--- src/rtl/mips_pkg.sv ---
// Shared MIPS pipeline definitions: reset/bubble constants and the next-PC select encoding.
package mips_pkg;

   localparam logic [31:0] RESET_PC_DEFAULT = 32'h0000_3000;
   localparam logic [31:0] NOP_INSTR        = 32'h0000_0000;  // sll $0,$0,0

   typedef enum logic [2:0] {
      SEL_HOLD,
      SEL_SEQ,
      SEL_BR,
      SEL_J,
      SEL_JR
   } pc_sel_e;

   function automatic logic [31:0] word_align(input logic [31:0] addr);
      return {addr[31:2], 2'b00};
   endfunction

endpackage

--- src/rtl/if_id_reg.sv ---
// IF/ID pipeline register with hold and flush; reset and flush both insert a bubble.
module if_id_reg #(
   parameter logic [31:0] NOP_INSTR = 32'h0000_0000
) (
   input  logic        clk,
   input  logic        rst,
   input  logic        hold,
   input  logic        flush,
   input  logic [31:0] instru,
   input  logic [31:0] pc_plus,
   output logic [31:0] id_instru,
   output logic [31:0] id_pc_plus,
   output logic        id_valid
);

   logic [31:0] instru_reg;
   logic [31:0] pc_plus_reg;
   logic        valid_reg;

   // Hold outranks flush so a stalled stage never loses its contents.
   always_ff @(posedge clk) begin
      if (rst) begin
         instru_reg  <= NOP_INSTR;
         pc_plus_reg <= 32'd0;
         valid_reg   <= 1'b0;
      end else if (hold) begin
         instru_reg  <= instru_reg;
         pc_plus_reg <= pc_plus_reg;
         valid_reg   <= valid_reg;
      end else if (flush) begin
         instru_reg  <= NOP_INSTR;
         pc_plus_reg <= 32'd0;
         valid_reg   <= 1'b0;
      end else begin
         instru_reg  <= instru;
         pc_plus_reg <= pc_plus;
         valid_reg   <= 1'b1;
      end
   end

   assign id_instru  = instru_reg;
   assign id_pc_plus = pc_plus_reg;
   assign id_valid   = valid_reg;

endmodule

--- src/rtl/if_stage.sv ---
// Instruction-fetch stage: PC register, next-PC selection and the IF/ID register.
module if_stage
   import mips_pkg::*;
#(
   parameter logic [31:0] RESET_PC  = mips_pkg::RESET_PC_DEFAULT,
   parameter logic [31:0] NOP_INSTR = mips_pkg::NOP_INSTR
) (
   input  logic        clk,
   input  logic        rst,
   input  logic        stall,
   input  logic        br_taken,
   input  logic        j_taken,
   input  logic        jr_taken,
   input  logic [31:0] pc_br,
   input  logic [31:0] pc_j,
   input  logic [31:0] pc_jr,
   output logic [31:0] imem_addr,
   input  logic [31:0] imem_data,
   output logic [31:0] pc,
   output logic [31:0] pc_plus,
   output logic [31:0] id_instru,
   output logic [31:0] id_pc_plus,
   output logic        id_valid,
   output logic        fetch_err
);

   logic [31:0] pc_reg;
   logic [31:0] pc_next;
   logic        fetch_err_reg;
   logic        fetch_err_next;
   logic [31:0] target;
   logic        redirect;
   pc_sel_e     pc_sel;

   assign redirect  = br_taken | j_taken | jr_taken;
   assign pc        = pc_reg;
   assign pc_plus   = pc_reg + 32'd4;
   assign imem_addr = pc_reg;
   assign fetch_err = fetch_err_reg;

   // Redirects are ignored while stalled: ID's decision is not final until the stall clears.
   always_comb begin
      pc_sel = SEL_SEQ;
      target = pc_br;
      if (stall) begin
         pc_sel = SEL_HOLD;
      end else if (jr_taken) begin
         pc_sel = SEL_JR;
         target = pc_jr;
      end else if (j_taken) begin
         pc_sel = SEL_J;
         target = pc_j;
      end else if (br_taken) begin
         pc_sel = SEL_BR;
         target = pc_br;
      end
   end

   always_comb begin
      pc_next        = pc_plus;
      fetch_err_next = fetch_err_reg;
      case (pc_sel)
         SEL_HOLD: pc_next = pc_reg;
         SEL_SEQ:  pc_next = pc_plus;
         SEL_BR, SEL_J, SEL_JR: begin
            pc_next        = word_align(target);
            fetch_err_next = fetch_err_reg | (target[1:0] != 2'b00);
         end
         default:  pc_next = pc_plus;
      endcase
   end

   always_ff @(posedge clk) begin
      if (rst) begin
         pc_reg        <= RESET_PC;
         fetch_err_reg <= 1'b0;
      end else begin
         pc_reg        <= pc_next;
         fetch_err_reg <= fetch_err_next;
      end
   end

   if_id_reg #(
      .NOP_INSTR (NOP_INSTR)
   ) u_if_id_reg (
      .clk        (clk),
      .rst        (rst),
      .hold       (stall),
      .flush      (redirect),
      .instru     (imem_data),
      .pc_plus    (pc_plus),
      .id_instru  (id_instru),
      .id_pc_plus (id_pc_plus),
      .id_valid   (id_valid)
   );

endmodule

--- config.mk ---
export PLATFORM = ihp-sg13g2
export DESIGN_NAME = if_stage
export DESIGN_NICKNAME = d
export VERILOG_FILES = /design/src/rtl/mips_pkg.sv /design/src/rtl/if_id_reg.sv /design/src/rtl/if_stage.sv
export SDC_FILE = /design/constraint.sdc
export NUM_CORES = 1
export LEC_CHECK = 0
export BUFFER_PORTS_ARGS = -buffer_cell sg13g2_buf_4
export CAP_MARGIN = 15
export CORE_AREA = 35 35 145 256
export DETAILED_ROUTE_END_ITERATION = 8
export DIE_AREA = 0 0 180 291
export PLACE_DENSITY = 0.85
export SLEW_MARGIN = 25
export SYNTH_ARGS = -nofsm -noshare
export SYNTH_HDL_FRONTEND = slang
export SYNTH_HIERARCHICAL = 1
export SYNTH_SLANG_ARGS = --single-unit
--- constraint.sdc ---
create_clock -name clk -period 1.9 [get_ports clk]
set_clock_uncertainty 0.15 [all_clocks]
set_input_delay 0.38 -clock clk [delete_from_list [all_inputs] [get_ports clk]]
set_output_delay 0.38 -clock clk [all_outputs]
set_load 0.01 [all_outputs]
* Yosys cells after proc, flatten, opt, wreduce, memory -nomap -nowiden *
Cells that the tools add are included.

storage, ports and cells
  register bits after elaboration = 98
  bits in latches = 0
  memory bits (writable) = 0
  ROM bits = 0
  input port bits = 134
  output and inout port bits = 162
  word-level logic and storage cells = 26
  memories kept = 0

cells by class
  $add $sub $neg = 1
  $mul = 0
  divide/modulo/power cells = 0
  magnitude comparators = 0
  eq/ne operators = 3
  shift operators = 0
  multiplexer cells = 11
  bitwise gates (word level) = 3
  reductions and logical operators = 3

operators by type and width
  kind                     count
  $mux W32                 5
  $pmux W32 S2             1
  $add A32 B3 Y32 const B  1
  $eq A3 B2 Y1 const B     2
  $mux W3                  2
  $mux W2                  2
  $eq A3 B3 Y1 const B     1
  $logic_not A3 Y1         1
  $or A1 B1 Y1             3
  $reduce_or A3 Y1         1
  $reduce_bool A2 Y1       1
  $mux W1                  1

* Longest topological paths before layout *
Gate-level depths: netlist of the first run.

  depth in word-level cells = 7
  gate-level depth with buffers = 10
  mapped depth without buffers = 7

* By module *
The synthesis of the first run kept the hierarchy.

modules (own cells, without submodules)
  module     instances  cells an instance  area each (µm²)  sequential area each (µm²)
  if_stage   1          477                6,182.3          1,518.7
  if_id_reg  1          289                5,515.8          3,184.3

* Worst setup path after synthesis of the first run *
No wires, ideal clock.

  path kind = reg-to-output
  start = register pc_reg[4], in the netlist imem_addr[4]
  end = output port pc_plus[31]
  data arrival time = 1.190 ns
  required time = 1.370 ns
  path slack = 0.180 ns
  stages on the path, launching flop included = 8
  path buffers = 2
  cells stage by stage = dfrbpq_1 -> buf_8 -> and4_1 -> buf_8 -> and4_2 -> and4_2 -> nand3_1 -> xnor2_1

between the ends
  word-level cells in the longest chain between the ends = 1

ends and longest elaborated chain
  what                      line            text
  start: declaration        if_stage.sv:27  logic [31:0] pc_reg;
  start signal: assignment  if_stage.sv:78  pc_reg <= pc_next;
  $add A32 B3 Y32           if_stage.sv:37  assign pc_plus = pc_reg + 32'd4;
  end: declaration          if_stage.sv:20  output logic [31:0] pc_plus,

No other way between the ends.

* Final worst setup path of the first run *
  start = register pc_reg[4], in the netlist imem_addr[4]
  end = output port pc_plus[30]

Same word-level chain as after synthesis.

==> results of run 1 <==
==> power groups by stage <==
| stage | registers (uW) | logic (uW) | clock network (uW) |
|---|---|---|---|
| finish | 2830 | 857 | 1880 |
| global route | 2830 | 924 | 1970 |
| CTS | 2830 | 838 | 1900 |
| detailed placement | 2850 | 804 | 0 |
| global placement | 2850 | 792 | 0 |
| floorplan | 2870 | 387 | 0 |
==> worst min-delay path, cell delays in order <==
cell and delay, ps:
buf_4 60, nand2b_1 40, o21ai_1 50
==> logic make-up (layout without fill, tap and decap cells) <==
logic type,Yosys count,after routing
multiplexers,14,14
XOR/XNOR,29,29
AO/OA/AOI/OAI,195,195
flip-flops,96,96
AND/OR/NAND/NOR,297,297
other,3,104
buffers and inverters,132,565
==> through the flow <==
step	total power (uW)	hold slack (ps)	utilization	area, um2
finish	5560	110	0.763	18100
detailed placement	3660	138	0.690	16300
global placement	3640	133	0.690	16300
CTS	5560	85.0	0.747	17700
global route	5730	78.0	0.763	18100
floorplan	3260	140	-	12400
==> cell usage after synthesis, types with 3 or more instances <==
master,number
o21ai_1,122
dfrbpq_1,96
nand2b_1,72
buf_1,68
nand3b_1,65
nand2_1,39
a22oi_1,32
a21oi_1,28
buf_8,28
nor2_1,27
xnor2_1,23
nand3_1,18
buf_2,15
mux2_1,14
nor3_1,14
inv_1,13
nand4_1,13
and2_1,12
nor2b_1,10
nor4_1,8
buf_4,7
a21o_1,6
a221oi_1,6
xor2_1,6
and4_1,3
and4_2,3
or2_1,3
==> cell type report <==
type                    instances  area, um2
flip-flops and latches         96       4700
clock buffers                  17        749
fillers                      1089       5620
multi-input cells             535       5530
inverters                      14       78.0
repair buffers                534       6250
tie cells                     104        755
==> what timing repair did <==
item                                    4_1_cts  5_1_grt
pin swaps                                    19       26
setup buffers                                74       57
endpoints found under the setup margin       23       29
gates resized for setup                      20       33
==> how the worst max path moves through the flow <==
stage and endpoint:
2_1_floorplan pc_plus[31], 3_3_place_gp pc_plus[30], 3_5_place_dp pc_plus[30], 4_1_cts pc_plus[31]
5_1_grt pc_plus[30], 6_report pc_plus[30]
==> metal layers <==
metal / vias to the layer above / track usage / wire (um)
Metal1: 3674 / - / -
Metal4: 4 / 0.000417 / 2210
Metal5: - / 0 / 5
Metal2: 3344 / 0.238 / 19300
Metal3: 306 / 0.162 / 18900
==> metrics.cfg, run 1 <==
[sta]
worstMarginPinSlew_ps=408
max_freq_mhz=470
min_period_ps=2130
relSlewSlack=0.837
hold_viol=0
rsz0062_at_grt=true
timing.final.crit_share=1.12
drv_fanout=1
fin_setup_tns_ps=-3280
fin_ws_ps=-226
slew_viol_final=0
finalSetupViolCount=23

[floorplanning]
std_cell_rows=57
io_pins=296
die_w_um=180
die_h_um=291
tap_cells=0
start_util=0.494
coreArea_um2=23700
die_area_um2=52400

[critical_path]
crit_fanout=5
critPathKind=flop to output pin
path_delay_family=simple AND/OR/NAND/NOR gates
r2r_setup_slack_ps=-190
cp_slowest_cell=and4_1
crit_chain=and4_1 > buf_8 > nand4_1 > buf_4 > buf_1 > nor4_2 > xnor2_1 > buf_4
r2r_cells=21
cp_num_cells=8
r2r_end=imem_addr[17]
crit_start=imem_addr[4]
max_stage_delay_ps=210
end_kind=output pin
crit_arrival_ps=1600
rr_startpoint=imem_addr[16]
cp-start-kind=flop
timing.critical_path.buf_inv=4
critPathRequiredTime_ps=1370
crit_top_cell=buf_4

[placed_design]
dp_hpwl_um=32500
place_ws_ps=49.5
dp_cells=1178
portBuffers=289
place.gp.congestion=0.601

[route]
wl_um=40400
drtPass1Iterations=4
drc=0
vias=7328
routedWlPerCell_um=31.1
drt_iter0_markers=539
via_per_inst=5.64
ant_nets=0

[layout]
instances_no_fill=1300
diodes=0
layout_common_cells=buf_4 (295), buf_1 (196), o21ai_1 (122)
layout.nets=1436
areaGrowthSynthToFinish_pct=54.4
final_common_cell=buf_4
drive_gt1_frac=0.285

[clocking]
clock-sinks=96
clockRootBuffer=buf_8
h-tree-depth=4
cts_tree=built
insertion_delay_ps=290
cts_buffers=17
clk_pin_slew_ps=30
cts_hold_buf=0
clock_path_buffers=2

[synthesis]
synth_comb_area_leader=simple AND/OR/NAND/NOR gates
yosys_warnings=4
postSynthAreaPerCell_um2=15.3
ys_seq_elements=96
synth_xor_area_frac=0.0360
synth.area.top_cells=dfrbpq_1 (40%), o21ai_1 (9.5%), nand3b_1 (7.1%)
syn_area_um2=11700
ys_dominant_reg_cell=dfrbpq_1
seq_area_frac_synth=0.402
synthSimpleGateAreaFrac=0.252
yosysTopAreaCell=dfrbpq_1
syn_inst=766
synth_top_area_frac=0.402
synth_compound_area_frac=0.161
synthMuxAreaShare=0.0217
synthDistinctLibCells=37

[pwr]
p_leak_uw=0.507
switching_power_uw=1040
peakVddDrop_v=0.0115
p_int_uw=4520
clkPwrFrac=0.337
combinationalPowerShare=0.154
cellPowerDensity_nw_per_um2=308
seqPwrFrac=0.509
p_sw_frac=0.187

[worst_hold_path]
min_from=imem_data[21]
hold_depth=3
min_path_type=primary input to flop
worstHoldEndpoint=u_if_id_reg/id_instru[21]

[global_routing]
grt_max_degree=17
antenna_found_initial=0
grt_first_pass_wirelength_um=56700
grt_usage=0.0983
grt_overflow=0
grt_pass1_vias=7145

[job]
cap_violations=0

[outcome]
status=finished, violations left
violations=fanout limit, setup timing

No activity file was read; power rests on OpenSTA's default activity.
==> run 2: changes to the inputs <==
--- a/config.mk
+++ b/config.mk
@@ -7,11 +7,10 @@
 export LEC_CHECK = 0
 export BUFFER_PORTS_ARGS = -buffer_cell sg13g2_buf_4
 export CAP_MARGIN = 15
-export CORE_AREA = 35 35 145 256
+export CORE_AREA = 35 35 182 200
 export DETAILED_ROUTE_END_ITERATION = 8
-export DIE_AREA = 0 0 180 291
-export PLACE_DENSITY = 0.85
-export SLEW_MARGIN = 25
+export DIE_AREA = 0 0 217 235
+export PLACE_DENSITY = 0.86
 export SYNTH_ARGS = -nofsm -noshare
 export SYNTH_HDL_FRONTEND = slang
 export SYNTH_HIERARCHICAL = 1
==> run 2 against run 1 <==
  * The flow still finishes with violations (fanout limit, setup timing)
  * Hold slack got worse by 10 ps
  * Power decreased by 0.48%
  * Sequential share of layout area increased by 0.29 points
  * Core utilization increased by 0.35 points
  * Via count increased by 1.3%
  * Combinational power decreased by 0.8%
  * Die area decreased by 2.6%
  * Final area decreased by 1.1%
  * Critical path type unchanged
  * Largest power group unchanged
==> metrics.cfg, run 2 (synthesis gave the netlist of run 1 again) <==
[outcome]
violations=fanout limit, setup timing
status=finished, violations left

[pwr]
p_leak_uw=0.506  ; about the same
cellPowerDensity_nw_per_um2=310  ; +0.62%
peakVddDrop_v=0.0201  ; +74%

[route]
routedWlPerCell_um=32.4  ; +4.2%
ant_nets=0  ; unchanged
via_per_inst=5.82  ; +3.3%
drc=0  ; unchanged
wl_um=41300  ; +2.2%
drt_iter0_markers=591  ; +9.6%
drtPass1Iterations=5  ; +1
vias=7426  ; +1.3%

[layout]
final_util=0.766  ; +0.00345
layout.nets=1411  ; -1.7%
diodes=0  ; unchanged
areaGrowthSynthToFinish_pct=52.7
drive_gt1_frac=0.286  ; +0.000890
final_common_cell=buf_4
instances_no_fill=1275  ; -1.9%
layout_common_cells=buf_4 (289), buf_1 (182), o21ai_1 (122)

[clocking]
clock_path_buffers=2  ; unchanged
clock-sinks=96  ; unchanged
insertion_delay_ps=300  ; about the same
clk_pin_slew_ps=30  ; about the same
cts_buffers=17  ; unchanged
cts_tree=built
clockRootBuffer=buf_8
h-tree-depth=4  ; unchanged

[critical_path]
max_stage_delay_ps=220  ; about the same
crit_chain=and4_2 > buf_8 > nand4_1 > buf_2 > buf_2 > buf_1 > or4_1 > xnor2_1 > buf_4
crit_arrival_ps=1660  ; +60 ps
end_kind=output pin
cp-endpoint=pc_plus[22]
cp-start-kind=flop
crit_start=imem_addr[2]
r2r_setup_slack_ps=-210  ; -20 ps
rr_startpoint=imem_addr[2]
critPathRequiredTime_ps=1370  ; about the same
cp_slowest_cell=and4_2
r2r_end=u_if_id_reg/id_pc_plus[13]
crit_fanout=5  ; unchanged
crit_top_cell=buf_2
r2r_cells=17  ; -19%
critPathKind=flop to output pin

[floorplanning]
die_h_um=235  ; -19%
coreArea_um2=23300  ; -1.5%
io_pins=296  ; unchanged
die_w_um=217  ; +21%
tap_cells=0  ; unchanged
die_area_um2=51000  ; -2.6%
start_util=0.502  ; +0.00773
std_cell_rows=42  ; -26%

[sta]
fin_ws_ps=-290  ; -63.5 ps
min_period_ps=2190  ; +63.5 ps
fin_setup_tns_ps=-3670  ; -389 ps
rsz0062_at_grt=true
timing.final.crit_share=1.15  ; +0.0334
worstMarginPinSlew_ps=380  ; -27.4 ps
hold_viol=0  ; unchanged
slew_viol_final=0  ; unchanged
drv_fanout=1  ; unchanged
relSlewSlack=0.848  ; +0.0109
finalSetupViolCount=25  ; +8.7%
max_freq_mhz=457  ; -2.9%

[worst_hold_path]
min_from=rst
min_path_type=primary input to flop

[placed_design]
dp_hpwl_um=32900  ; +1.2%
dp_cells=1169  ; -0.76%
place.gp.congestion=0.620  ; +3.1%
portBuffers=289  ; unchanged

[global_routing]
grt_overflow=0  ; unchanged
grt_usage=0.104  ; +0.00560
grt_pass1_vias=7229  ; +1.2%
grt_first_pass_wirelength_um=58800  ; +3.7%
grt_max_degree=17  ; unchanged
antenna_found_initial=0  ; unchanged

[job]
cap_violations=0  ; unchanged

==> run 2: metal layers <==
metal   part of all wire  wire (um)  track usage
Metal3              0.46      18900        0.167
Metal5            0.0016         67            0
Metal4             0.067       2760      0.00442
Metal2              0.47      19600        0.254
==> run 2: final cells by class <==
type / instances / area, um2
inverters: 14 / 78.0
tie cells: 104 / 755
fillers: 998 / 5450
multi-input cells: 535 / 5540
flip-flops and latches: 96 / 4700
clock buffers: 17 / 749
repair buffers: 509 / 6040
==> run 2: power breakdown <==
part	internal, uW	switching [uW]	total [uW]
clock network	1260	596	1860
logic	447	403	850
registers	2800	28.0	2830
total	4510	1030	5540
==> run 2: metrics by stage <==
stage / hold slack (ps) / setup slack [ps] / instance area, um2 / total power [uW]
2_1_floorplan: 140 / 180 / 12400 / 3260
4_1_cts: 81.0 / -196 / 17800 / 5530
3_5_place_dp: 137 / 48.8 / 16200 / 3650
5_1_grt: 78.0 / -390 / 17900 / 5700
6_report: 99.7 / -290 / 17900 / 5540
3_3_place_gp: 129 / 89.6 / 16200 / 3640
==> run 2: timing repair <==
| item | 4_1_cts | 5_1_grt |
|---|---|---|
| gates resized for setup | 17 | 40 |
| setup buffers | 96 | 33 |
| hold buffers | 0 | 0 |
| pin swaps | 24 | 23 |
| endpoints found under the setup margin | 23 | 32 |
==> run 2: worst min path at each step <==
stage / endpoint / slack (ps) / cells past startpoint
after global routing: u_if_id_reg/id_instru[0] / 80 / 3
final: fetch_err / 100 / 2
after global placement: fetch_err / 130 / 2
after floorplan: fetch_err / 140 / 2
after detailed placement: u_if_id_reg/id_instru[31] / 140 / 2
after CTS: u_if_id_reg/id_instru[0] / 80 / 3
==> run 2: worst max-delay path: cells and delay by family (launching register included) <==
| family | cells | cell delay (ps) |
|---|---|---|
| and+or+nand+nor | 3 | 550 |
| buffers and inverters | 5 | 520 |
| DFF | 1 | 180 |
| xor gates and xnor gates | 1 | 110 |
